===== src/rtl/alu_arbiter.sv =====
// Round-robin arbiter and sequencer for the shared 32-bit ALU: two valid/ready
// request ports, registered ALU drive, registered result with requester ID.
module alu_arbiter #(
   parameter int unsigned DATA_W = 32,
   parameter int unsigned OP_W   = 4
) (
   input  logic              clk,
   input  logic              rst_n,
   input  logic              req0_valid,
   output logic              req0_ready,
   input  logic [DATA_W-1:0] req0_a,
   input  logic [DATA_W-1:0] req0_b,
   input  logic [OP_W-1:0]   req0_op,
   input  logic              req1_valid,
   output logic              req1_ready,
   input  logic [DATA_W-1:0] req1_a,
   input  logic [DATA_W-1:0] req1_b,
   input  logic [OP_W-1:0]   req1_op,
   output logic [DATA_W-1:0] alu_a,
   output logic [DATA_W-1:0] alu_b,
   output logic [OP_W-1:0]   alu_op,
   input  logic [DATA_W-1:0] alu_result,
   input  logic              alu_zero,
   output logic              rsp_valid,
   input  logic              rsp_ready,
   output logic              rsp_id,
   output logic [DATA_W-1:0] rsp_result,
   output logic              rsp_zero,
   output logic              rsp_err
);

   typedef enum logic [1:0] {
      IDLE = 2'd0,
      EXEC = 2'd1,
      RESP = 2'd2
   } state_t;

   state_t            state_q;
   state_t            state_d;
   logic              ptr_q;
   logic              id_q;
   logic              illegal_q;
   logic              grant0;
   logic              grant1;
   logic              grant_any;
   logic              accept_ok;
   logic [DATA_W-1:0] grant_a;
   logic [DATA_W-1:0] grant_b;
   logic [OP_W-1:0]   grant_op;

   // Implemented: AND, OR, ADD, SUB, SLTU, XOR (0000-0100, 0110)
   function automatic logic op_illegal(input logic [OP_W-1:0] op);
      return (op[3] || (op[2:0] == 3'b101) || (op[2:0] == 3'b111));
   endfunction

   assign grant_any  = grant0 || grant1;
   assign grant_a    = grant1 ? req1_a  : req0_a;
   assign grant_b    = grant1 ? req1_b  : req0_b;
   assign grant_op   = grant1 ? req1_op : req0_op;
   assign req0_ready = grant0;
   assign req1_ready = grant1;

   always_ff @(posedge clk or negedge rst_n) begin
      if (!rst_n) state_q <= IDLE;
      else        state_q <= state_d;
   end

   // Grants open in IDLE, or in RESP on the same cycle the response is taken
   always_comb begin
      state_d   = state_q;
      grant0    = 1'b0;
      grant1    = 1'b0;
      accept_ok = (state_q == IDLE) || ((state_q == RESP) && rsp_ready);
      if (accept_ok) begin
         if (req0_valid && (!req1_valid || !ptr_q)) grant0 = 1'b1;
         else if (req1_valid)                       grant1 = 1'b1;
      end
      case (state_q)
         IDLE:    if (grant0 || grant1) state_d = EXEC;
         EXEC:    state_d = RESP;
         RESP:    if (rsp_ready) state_d = (grant0 || grant1) ? EXEC : IDLE;
         default: state_d = IDLE;
      endcase
   end

   // Requester ID is held privately until EXEC so a back-to-back grant does
   // not disturb the response still on display.
   always_ff @(posedge clk or negedge rst_n) begin
      if (!rst_n) begin
         ptr_q      <= 1'b0;
         id_q       <= 1'b0;
         illegal_q  <= 1'b0;
         alu_a      <= '0;
         alu_b      <= '0;
         alu_op     <= '0;
         rsp_valid  <= 1'b0;
         rsp_id     <= 1'b0;
         rsp_result <= '0;
         rsp_zero   <= 1'b0;
         rsp_err    <= 1'b0;
      end else begin
         if (grant_any) begin
            alu_a     <= grant_a;
            alu_b     <= grant_b;
            alu_op    <= grant_op;
            id_q      <= grant1;
            illegal_q <= op_illegal(grant_op);
            ptr_q     <= ~grant1;
         end
         if (state_q == EXEC) begin
            rsp_valid  <= 1'b1;
            rsp_id     <= id_q;
            rsp_err    <= illegal_q;
            rsp_result <= illegal_q ? '0 : alu_result;
            rsp_zero   <= !illegal_q && alu_zero;
         end else if ((state_q == RESP) && rsp_ready && !grant_any) begin
            rsp_valid <= 1'b0;
         end
      end
   end

endmodule


===== config.mk =====
export PLATFORM = asap7
export DESIGN_NAME = alu_arbiter
export DESIGN_NICKNAME = d
export VERILOG_FILES = /design/src/rtl/alu_arbiter.sv
export SDC_FILE = /design/constraint.sdc
export NUM_CORES = 1
export LEC_CHECK = 0
export BUFFER_PORTS_ARGS = -buffer_cell BUFx4_ASAP7_75t_R
export CAP_MARGIN = 40
export CORE_MARGIN = 1.2
export CORE_UTILIZATION = 28
export CORNER = TC
export DETAILED_ROUTE_END_ITERATION = 16
export PLACE_DENSITY_LB_ADDON = 0.25
export SYNTH_ARGS = -nofsm -noshare
export SYNTH_HDL_FRONTEND = slang
export SYNTH_SLANG_ARGS = --single-unit

===== constraint.sdc =====
# times in ps, capacitances in fF
create_clock -name clk -period 365 [get_ports clk]
set_input_delay 36.5 -clock clk [delete_from_list [all_inputs] [get_ports clk]]
set_output_delay 36.5 -clock clk [all_outputs]
set_load 5 [all_outputs]

* After elaboration in Yosys (flattened, before gate mapping)
Cells that the tools add are included.
Word-level totals: bits of input ports 174, register bits after elaboration 109, output and inout bits 106
Cells by class: bitwise operators 1, reductions and logical operators 16, equality and inequality tests 6, multiplexer cells 15
Operator list (count):
- $mux 32 | 3
- $mux 1 | 8
- $eq 3x3->1 const B | 2
- $pmux 2 s3 | 1
- $logic_or 1x1->1 | 5
- $logic_and 1x1->1 | 4
- $logic_not 1->1 | 4
- $mux 2 | 2
- $mux 4 | 1
- $eq 2x1->1 const B | 1
- $eq 2x2->1 const B | 1
- $logic_not 2->1 | 1
- $ne 2x1->1 const B | 1
- $ne 2x2->1 const B | 1
- $reduce_and 2->1 | 1
- $reduce_bool 2->1 | 1
- $not 1->1 | 1

* Longest topological paths before layout
Gate-level depths: netlist of run 1.
depth in word-level cells 10, mapped depth 7, depth with buffers taken out 4

* Worst setup path after synthesis of run 1
Ideal clock, no wire load.
path kind register to register, from reg state_q[1], to reg alu_a[0], arrival time 216.4 ps, data required time 343.4 ps, path buffers 3, cell stages (with the launch flop) 8, slack 127.0 ps, cell sequence DFFASRHQNx1 BUFx6f OAI21x1 AO211x2 BUFx3 BUFx3 AND3x1 AO221x1
Between the ends: longest elaborated chain between the ends 5, elaborated cells on any way between the ends 8, classes of those cells eq/ne (1); mux (3); reduce/logical (4)
Ends and longest elaborated chain:
- start: declaration | RTL line 38 | state_t state_q;
- start signal: assignment | RTL line 65 | else state_q <= state_d;
- $eq 2x2->1 | RTL line 73 | accept_ok = (state_q == IDLE) || ((state_q == RESP) && rsp_ready);
- $logic_and 1x1->1 | RTL line 73
- $logic_or 1x1->1 * | RTL line 73
- $mux 1 | RTL line 74 | if (accept_ok) begin
- $mux 32 or $logic_or 1x1->1 (tied branches) | RTL line 57, 56
- end signal: assignment | RTL line 103 | alu_a <= grant_a;
- end: declaration | RTL line 19 | output logic [DATA_W-1:0] alu_a,
Mark *: on every way between the ends. The rest lies on a longest branch, timed or not. A chain may end at the register's enable or synchronous reset.

* Final worst setup path of run 1
from reg state_q[1], to out req1_ready
Between the ends: longest elaborated chain between the ends 4, elaborated cells on any way between the ends 5, classes of those cells eq/ne (1); mux (1); reduce/logical (3)
Ends and longest elaborated chain:
- $eq 2x2->1 | RTL line 73
- $logic_and 1x1->1 | RTL line 73
- $logic_or 1x1->1 * | RTL line 73
- $mux 1 * | RTL line 74
- end: declaration | RTL line 15 | output logic req1_ready,
Marks and branches as above.

==> run summary, run 1 <==
Final layout
* 123 um^2 — final standard cell area without fillers
* 1126 — Finished Layout Cells
* 59.1% — area growth from synthesis to layout
* 1412 — filler instances
* 0 — ANT cells
* 1175 — total number of nets in the final design
* 47.2% — share of post-route cells with drive strength above 1

Routing
* 5 — total iterations of the first detailed-routing run
* 0 — antenna viol nets, final
* 2.10 um — average detailed-routed wire length per instance
* 7029 — via count of the routed design
* 2360 um — WL final
* 6.24 — number of vias per cell
* 250 — DR iter-0 viols
* 0 — DRC violations left

STA
* 0 — Final Max Tran Viols
* 0 — final hold vios
* 3.00 GHz — FMAX
* no — RSZ-0062 raised after global routing
* 50.4% — relative slew slack
* 334 ps — time the worst path needs with I/O delays and setup
* 0 ps — setup total negative slack
* 159 ps — Worst Max-Slew Pin Slew
* 5.60 ps — skew final
* 0 — setup violation total in the final timing report
* 91.4% — final clock period utilization by the worst path

Power
* 0.0907 uW — leakage power figure
* 9.7% — clock share of power
* 1230 uW — internal power
* 40.8% — net switching fraction of the power
* 849 uW — power dissipated by switching net loads
* 0.00807 V — maximum VDD drop
* 2080 uW — PnR Total Power
* 16900 nW/um^2 — cell area power density
* 29.2% — fraction of power consumed by sequential logic
* 61.1% — portion of total power attributed to combinational logic

Floorplan
* 280 — num ports
* 60 — number of rows in the core area
* 361 um^2 — full die area
* 28.9% — initial standard-cell utilization of the core
* 268 um^2 — floorplan core area
* 19.0 um — x dimension of the die
* 19.0 um — Die Y

Synth
* 0.152 um^2 — average size of a mapped cell
* 77.2 um^2 — synthesized cell area
* 109 — total of flip-flops plus latches after synthesis
* 53.5% — sequential share of the synthesized area
* 509 — synthesized netlist cell count
* 53.5% — area share of the largest cell type after synthesis
* DFFASRHQNx1_ASAP7_75t_R — cell type with the highest aggregate area in the netlist
* DFFASRHQNx1_ASAP7_75t_R 53%, AND3x1_ASAP7_75t_R 12%, AO221x1_ASAP7_75t_R 9.2% — top cells by area, synth
* 22 — Yosys cell types
* 1 — total of warnings raised by yosys

Hold path
* input port to register — worst hold path class

Clocking
* 68 ps — insertion delay to the later sink of the worst-skew pair
* 116 — hold buffer count at cts
* 109 — CTS sink cnt
* 0 — setup repair bufs after CTS
* 2 — number of buffers on the longest clock path
* 9 — number of buffers created by CTS
* 3 — maximum level of the CTS H-tree
* 32 ps — clock transition time at the flip-flop clock pins of the worst setup and hold paths
* BUFx4_ASAP7_75t_R — library cell used as clock root buffer
* 0 — Resized Gates After CTS
* done — CTS tree

Placed design
* 112 um^2 — Placed Area
* 989 — total instance count after detailed placement
* 0.541 — Final GP Congestion
* 279 — I/O Buffers
* 1710 um — Post-DP HPWL

Worst setup path
* 329 ps — required time of the worst setup path
* register to output pin — kind of critical path
* 52 ps — Worst R2R Setup Slack
* register — type of origin of the critical path
* 20 — CP max FO
* 297 ps — Arr. time, crit path
* output pin — nature of the critical path endpoint

Global routing
* 3580 um — first-pass GRT wire length
* 0 — GRT Residual Overflow
* 16.5% — global routing usage on M2
* M2 — busiest grt layer
* 14.7% — GRT M3 Usage
* 51 — largest net degree at the start of global routing
* 2.98% — GR Util M4
* 6692 — via count of the first global-routing pass
* 7.77% — GRT Overall Usage

Outcome
* finished clean — result of the run

Run
* 0 — max capacitance violation total

## flip-flops by register name, indices dropped and copies added (netlist names), 2 cells and up
name,cells
alu_op,4
alu_b,32
alu_a,32
state_q,2
rsp_result,32
## path summary, 6_finish.rpt
check | start | end | cells past startpoint
setup / recovery | state_q[1] | req1_ready | 4
hold / removal | alu_result[5] | rsp_result[5] | 3
setup reg to reg | state_q[1] | alu_b[8] | 6
hold reg to reg | id_q | id_q | 1
max in group asynchronous | rst_n | alu_a[31] | 4
min in group asynchronous | rst_n | alu_a[27] | 3
## critical path, cell delays in order (launching register included)
cell,delay [ps]
DFFASRHQNx1_ASAP7_75t_R,89
OA211x2_ASAP7_75t_R,47
NAND2x2_ASAP7_75t_R,17
INVx2_ASAP7_75t_R,27
BUFx4_ASAP7_75t_R,46
## power by group through the flow
stage / Clock (uW) / Combinational [uW] / Sequential (uW)
after floorplan: 0 / 808 / 611
after global placement: 0 / 1180 / 617
after detailed placement: 0 / 1180 / 619
after CTS: 208 / 1280 / 608
after global routing: 218 / 1330 / 616
final: 203 / 1270 / 608
## cells by family (layout without fill, tap and decap cells)
kind of cell	Yosys count	in the layout	share of synthesized area, %
AO/OA/AOI/OAI	133	133	22.7
buffers and inverters	152	541	10.8
flip-flops	109	109	53.5
AND/OR/NAND/NOR	114	114	13.0
other	1	109	0.0566
## stage by stage
| stage | setup WS (ps) | util [%] | hold slack [ps] |
|---|---|---|---|
| 2_1_floorplan | 127 | - | 15.3 |
| 3_3_place_gp | 77.6 | 41.8 | 54.6 |
| 3_5_place_dp | 73.8 | 41.8 | 55.0 |
| 4_1_cts | 28.0 | 45.8 | 1.63 |
| 5_1_grt | 15.6 | 45.9 | 0.0905 |
| 6_report | 31.4 | 45.9 | 5.09 |
## synth_stat cells (all sizes together)
| cell | number |
|---|---|
| TIEHI | 1 |
| AND3 | 103 |
| AOI21 | 1 |
| OR4 | 1 |
| OAI21 | 1 |
| OR2 | 1 |
| INV | 112 |
| AO221 | 49 |
| AO21 | 41 |
| OA211 | 1 |
| BUF | 40 |
| AND2 | 1 |
| DFFASRHQN | 109 |
| AO211 | 18 |
| NAND2 | 7 |
| OA21 | 22 |
| OR3 | 1 |
## area by class of cell
| class | instances | area (um^2) | area share (%) |
|---|---|---|---|
| Clock buffer | 12 | 1.37 | 1.12 |
| Timing Repair Buffer | 413 | 38.7 | 31.5 |
| Clock inverter | 4 | 0.685 | 0.558 |
| Tap cell | 120 | 3.50 | 2.85 |
| Sequential cell | 109 | 41.3 | 33.6 |
| Tie cell | 109 | 4.77 | 3.88 |
| Multi-Input combinational cell | 247 | 27.6 | 22.4 |
| Inverter | 112 | 4.93 | 4.01 |
## placed cells by master, fill, tap and decap left out, drive strengths merged
cell type  count
OAI21          1
OR3            1
AO221         49
AO21          41
OR2            1
NAND2          7
INV          115
BUF          425
OA211          1
AND2           1
OA21          22
AOI21          1
CKINVDC        1
OR4            1
TIEHI        109
AND3         103
DFFASRHQN    109
AO211         18
## routing by layer
layer / wire [um] / vias to the layer above
M7: 0 / -
M6: 0 / 0
M5: 218 / 0
M4: 243 / 201
M3: 1070 / 513
M2: 833 / 3707
M1: - / 2608
Power figures use the tool's default switching activity.
==> run 2: changes to the inputs <==
- ABC_AREA: not set -> 1
==> run 2 against run 1 <==
Final cell count grew 4.3%. Register-to-register slack lost 26 ps. Global-route usage is essentially flat. Total power grew 5.3%. Maximum frequency shrank 2.0%. Via count is essentially flat. Final area grew 1.7%. Largest cell class unchanged.
==> run summary, run 2 <==
Outcome
* finished clean — result of the run

Floorplan
* 19.3 um — x dimension of the die
* 19.3 um — Die Y
* 62 — number of rows in the core area
* 280 — num ports
* 282 um^2 — floorplan core area
* 28.3% — initial standard-cell utilization of the core
* 372 um^2 — full die area

Final layout
* 1174 — Finished Layout Cells
* 1219 — total number of nets in the final design
* 41.3 um^2 — footprint of the flip-flops and latches
* 56.4% — area growth from synthesis to layout
* BUFx4_ASAP7_75t_R — commonest non-fill, non-tap cell in the layout
* 0 — ANT cells
* 288 x BUFx4_ASAP7_75t_R, 121 x INVx1_ASAP7_75t_R, 109 x DFFASRHQNx1_ASAP7_75t_R, 109 x TIEHIx1_ASAP7_75t_R, 105 x BUFx2_ASAP7_75t_R — commonest non-fill, non-tap cells in the layout
* alu_a (32), alu_b (32), rsp_result (32) — registers with the most flip-flops
* 1534 — filler instances
* 39.5% — share of post-route cells with drive strength above 1
* 30.1 um^2 — area taken by multi-input logic gates

Power
* 8.8% — clock share of power
* 970 uW — power dissipated by switching net loads
* 31.3% — fraction of power consumed by sequential logic
* 0.00474 V — maximum VDD drop
* 17500 nW/um^2 — cell area power density
* 1220 uW — internal power
* 59.9% — portion of total power attributed to combinational logic
* 0.0903 uW — leakage power figure
* 44.3% — net switching fraction of the power

Worst setup path
* register to output pin — kind of critical path
* output pin — nature of the critical path endpoint
* 76 ps — longest individual stage delay on the worst path
* register — type of origin of the critical path
* 12 — CP max FO
* OAI21x1 > INVx3 > NAND2x1 > INVx1 > BUFx4 — cells traversed along the worst timing path
* 3 — Buffers & Inverters on Critical Path
* 304 ps — Arr. time, crit path
* buffers and inverters — critical path's top delay family
* 329 ps — required time of the worst setup path
* state_q[1] — worst flop-to-flop path startpoint
* state_q[1] — Worst Setup SP
* DFFASRHQNx1_ASAP7_75t_R — Crit-path slowest cell

STA
* 93.3% — final clock period utilization by the worst path
* 340 ps — time the worst path needs with I/O delays and setup
* 2.94 GHz — FMAX
* 0 — final hold vios
* 0 — Final Max Tran Viols
* 24.6 ps — final worst-path setup slack
* 0 ps — setup total negative slack
* 4.33 ps — post-route worst hold slack
* no — RSZ-0062 raised after global routing
* 0 — setup violation total in the final timing report
* 34.1% — relative slew slack
* 5.19 ps — skew final
* 211 ps — Worst Max-Slew Pin Slew

Synth
* 121 x INVx1_ASAP7_75t_R, 109 x DFFASRHQNx1_ASAP7_75t_R, 79 x AND3x1_ASAP7_75t_R — Commonest cells post-synth
* 1 — total of warnings raised by yosys
* 0.141 um^2 — average size of a mapped cell
* DFFASRHQNx1_ASAP7_75t_R — most instantiated flip-flop cell in the synthesis netlist
* 100% — share of flip-flops with an asynchronous set or reset
* INVx1_ASAP7_75t_R — library cell with the highest instance count after synthesis
* 20 — Yosys cell types
* 51.7% — sequential share of the synthesized area
* DFFASRHQNx1_ASAP7_75t_R — cell type with the highest aggregate area in the netlist
* 51.7% — area share of the largest cell type after synthesis
* 566 — synthesized netlist cell count
* DFFASRHQNx1_ASAP7_75t_R 52%, AND3x1_ASAP7_75t_R 8.6%, NOR2x1_ASAP7_75t_R 6.9% — top cells by area, synth
* 109 — total of flip-flops plus latches after synthesis
* 79.9 um^2 — synthesized cell area

Routing
* 7035 — via count of the routed design
* 5.99 — number of vias per cell
* 4 — total iterations of the first detailed-routing run
* 2.04 um — average detailed-routed wire length per instance
* 157 — DR iter-0 viols
* 0 — antenna viol nets, final
* 0 — DRC violations left
* 2390 um — WL final

Clocking
* 0 — setup repair bufs after CTS
* 3 — maximum level of the CTS H-tree
* 69 ps — insertion delay to the later sink of the worst-skew pair
* 9 — number of buffers created by CTS
* 109 — CTS sink cnt
* BUFx4_ASAP7_75t_R — library cell used as clock root buffer
* done — CTS tree
* 2 — number of buffers on the longest clock path
* 34 ps — clock transition time at the flip-flop clock pins of the worst setup and hold paths

Global routing
* 0 — GRT Residual Overflow
* 3590 um — first-pass GRT wire length
* 72 — largest net degree at the start of global routing
* 7.74% — GRT Overall Usage
* 6864 — via count of the first global-routing pass

Placed design
* 39.9 ps — placement-stage worst setup slack
* 1054 — total instance count after detailed placement
* 0.556 — Final GP Congestion
* 279 — I/O Buffers
* 1760 um — Post-DP HPWL

Hold path
* req0_b[24] — worst hold path startpoint
* input port to register — worst hold path class

Run
* 0 — max capacitance violation total

==> run 2: changes by cell type after synthesis, sizes merged, moves of 10 or more <==
cell   delta
AND3     -24
AO221    -49
INV      +10
OAI22    +17
OR3      +39
AO22     +33
OAI21    +31
AO21     -33
OA21     -22
NOR2     +63
AO211    -18
==> run 2: layout make-up <==
| cell class | count | area share (%) |
|---|---|---|
| sequential | 109 | 33.1 |
| inverter | 122 | 4.30 |
| clock buffer | 10 | 0.794 |
| timing repair buffer | 397 | 30.1 |
| tap | 124 | 2.89 |
| multi-input combinational | 297 | 24.1 |
| tie | 109 | 3.82 |
| clock inverter | 6 | 0.887 |
==> run 2: cells by family after synthesis <==
logic type             share of synthesized area [%]
AND/OR/NAND/NOR                                 21.1
buffers and inverters                           10.5
flip-flops                                      51.7
AO/OA/AOI/OAI                                   16.6
other                                         0.0547
==> run 2: worst paths after layout <==
check	slack, ps	end	cells after the start
setup / recovery	25	req0_ready	5
hold / removal	4	alu_b[24]	4
setup reg to reg	26	alu_a[2]	7
hold reg to reg	58	rsp_err	1
max in group asynchronous	232	alu_a[1]	5
min in group asynchronous	17	alu_b[17]	4
==> run 2: per-stage QoR <==
step	total power (uW)	util (%)	area, um^2
finish	2190	44.3	125
global route	2280	44.3	125
global placement	1950	40.9	115
floorplan	1530	-	84.6
CTS	2210	44.0	124
detailed placement	1950	40.9	115
==> run 2: power groups by stage <==
stage | clock (uW) | combinational, uW | sequential [uW]
after floorplan | 0 | 848 | 685
after global placement | 0 | 1250 | 697
after detailed placement | 0 | 1250 | 697
after CTS | 201 | 1320 | 686
after global routing | 211 | 1370 | 697
final | 193 | 1310 | 686
==> run 2: per-layer routing <==
metal | wire (um) | global-route usage [%]
M2 | 849 | 15.9
M3 | 1010 | 13.8
M4 | 269 | 3.85
M5 | 258 | 4.94
M6 | 0 | 0
M7 | 0 | 0
==> run 2: worst min-delay path, delay by kind of cell <==
kind                   cells  cell delay, ps
buffers and inverters      2              39
AOI/OAI and AO/OA          2              18
==> run 2: what timing repair did <==
item	4_1_cts	5_1_grt
resized for setup	0	1
endpoints found under the hold margin	83	15
endpoints found under the setup margin	0	1
hold buffers	92	12
==> run 3: changes to the inputs <==
- MAX_ROUTING_LAYER: not set -> M5
==> run 3 against run 2 <==
Clock skew increased by 0.14 ps. Non-clock buffer count increased by 5. Highest routed layer unchanged. Final cell count increased by 0.43%.
==> run summary, run 3 (synthesis gave the netlist of run 2 again) <==
Outcome
* finished clean — result of the run

Floorplan
* 62 — number of rows in the core area
* 19.3 um — x dimension of the die
* 282 um^2 — floorplan core area
* 19.3 um — Die Y
* 28.3% — initial standard-cell utilization of the core
* 280 — num ports
* 372 um^2 — full die area

Final layout
* alu_a (32), alu_b (32), rsp_result (32) — registers with the most flip-flops
* 1224 — total number of nets in the final design
* 0 — ANT cells
* 57.1% — area growth from synthesis to layout
* 288 x BUFx4_ASAP7_75t_R, 121 x INVx1_ASAP7_75t_R, 109 x DFFASRHQNx1_ASAP7_75t_R, 109 x TIEHIx1_ASAP7_75t_R, 108 x BUFx2_ASAP7_75t_R — commonest non-fill, non-tap cells in the layout
* BUFx4_ASAP7_75t_R — commonest non-fill, non-tap cell in the layout
* 39.8% — share of post-route cells with drive strength above 1
* 126 um^2 — final standard cell area without fillers
* 1179 — Finished Layout Cells
* 44.5% — Util after Layout
* 1507 — filler instances

Routing
* 4 — total iterations of the first detailed-routing run
* 7069 — via count of the routed design
* 6.00 — number of vias per cell
* 0 — DRC violations left
* 2.04 um — average detailed-routed wire length per instance
* 152 — DR iter-0 viols
* 0 — antenna viol nets, final
* 2410 um — WL final

STA
* 94.0% — final clock period utilization by the worst path
* 0 ps — setup total negative slack
* 343 ps — time the worst path needs with I/O delays and setup
* 2.92 GHz — FMAX
* no — RSZ-0062 raised after global routing
* 223 ps — Worst Max-Slew Pin Slew
* 0 — setup violation total in the final timing report
* 0 — Final Max Tran Viols
* 3.64 ps — post-route worst hold slack
* 0 — final hold vios
* 5.33 ps — skew final
* 30.4% — relative slew slack

Placed design
* 0.595 — Final GP Congestion
* 115 um^2 — Placed Area
* 1760 um — Post-DP HPWL
* 1055 — total instance count after detailed placement
* 279 — I/O Buffers

Worst setup path
* 13 — CP max FO
* output pin — nature of the critical path endpoint
* register to output pin — kind of critical path
* register — type of origin of the critical path
* 306 ps — Arr. time, crit path
* 329 ps — required time of the worst setup path

Run
* 0 — max capacitance violation total

Clocking
* 35 ps — clock transition time at the flip-flop clock pins of the worst setup and hold paths
* 9 — number of buffers created by CTS
* BUFx4_ASAP7_75t_R — library cell used as clock root buffer
* 109 — CTS sink cnt
* 69 ps — insertion delay to the later sink of the worst-skew pair
* 2 — number of buffers on the longest clock path
* 0 — setup repair bufs after CTS
* done — CTS tree
* 3 — maximum level of the CTS H-tree

Hold path
* input port to register — worst hold path class

Power
* 0.00457 V — maximum VDD drop
* 17500 nW/um^2 — cell area power density
* 0.0906 uW — leakage power figure

Global routing
* 3580 um — first-pass GRT wire length
* 10.1% — GRT Overall Usage
* 6777 — via count of the first global-routing pass
* 65 — largest net degree at the start of global routing
* 0 — GRT Residual Overflow

==> run 3: critical path: stages (launching register included) <==
cell                     delay (ps)
DFFASRHQNx1_ASAP7_75t_R          76
OAI21x1_ASAP7_75t_R              42
INVx3_ASAP7_75t_R                32
NAND2x1_ASAP7_75t_R              31
INVx1_ASAP7_75t_R                18
BUFx4_ASAP7_75t_R                34
==> run 3: repair_timing <==
item / CTS / global route
hold buffers: 95 / 13
resized for setup: 0 / 1
endpoints found under the hold margin: 89 / 15
setup endpoints to repair: 0 / 2
==> run 3: worst paths after layout <==
path / cells past startpoint / slack (ps) / to / startpoint
setup / recovery: 5 / 22 / req0_ready / state_q[1]
hold / removal: 4 / 4 / alu_b[24] / req0_b[24]
setup reg to reg: 7 / 25 / alu_a[5] / state_q[1]
hold reg to reg: 1 / 58 / rsp_err / rsp_err
max in group asynchronous: 4 / 216 / alu_a[9] / rst_n
min in group asynchronous: 3 / 5 / alu_b[11] / rst_n
==> run 3: power breakdown <==
part	leakage, uW	internal (uW)	total [uW]	switching (uW)
Sequential	0.0184	586	685	99.1
Clock	0.00211	59.4	198	138
Combinational	0.0701	576	1320	740
Total	0.0906	1220	2200	977
==> run 3: final cells by class <==
type                       instances  area [um^2]  area share, %
clock inverter                     7         1.44           1.15
sequential                       109         41.3           32.9
timing repair buffer             402         38.0           30.2
tap                              124         3.62           2.88
inverter                         122         5.37           4.28
tie                              109         4.77           3.80
multi-input combinational        297         30.1           24.0
clock buffer                       9        0.919          0.732
==> run 3: through the flow <==
stage                     power [uW]  setup slack (ps)
after detailed placement        1950              40.0
after CTS                       2210              11.1
final                           2200              22.1
after global placement          1950              44.3
after floorplan                 1530               104
after global routing            2290              5.97
==> run 3: layer usage <==
metal  GRT usage (%)  wire length (um)  vias up  share of wire [%]
M3              13.0               983      468                 41
M1                 -                 -     2684                  -
M6                 -                 0        0                  0
M7                 -                 0        -                  0
M5              5.43               286        0                 12
M4              3.44               254      200                 11
M2              16.8               880     3717                 37
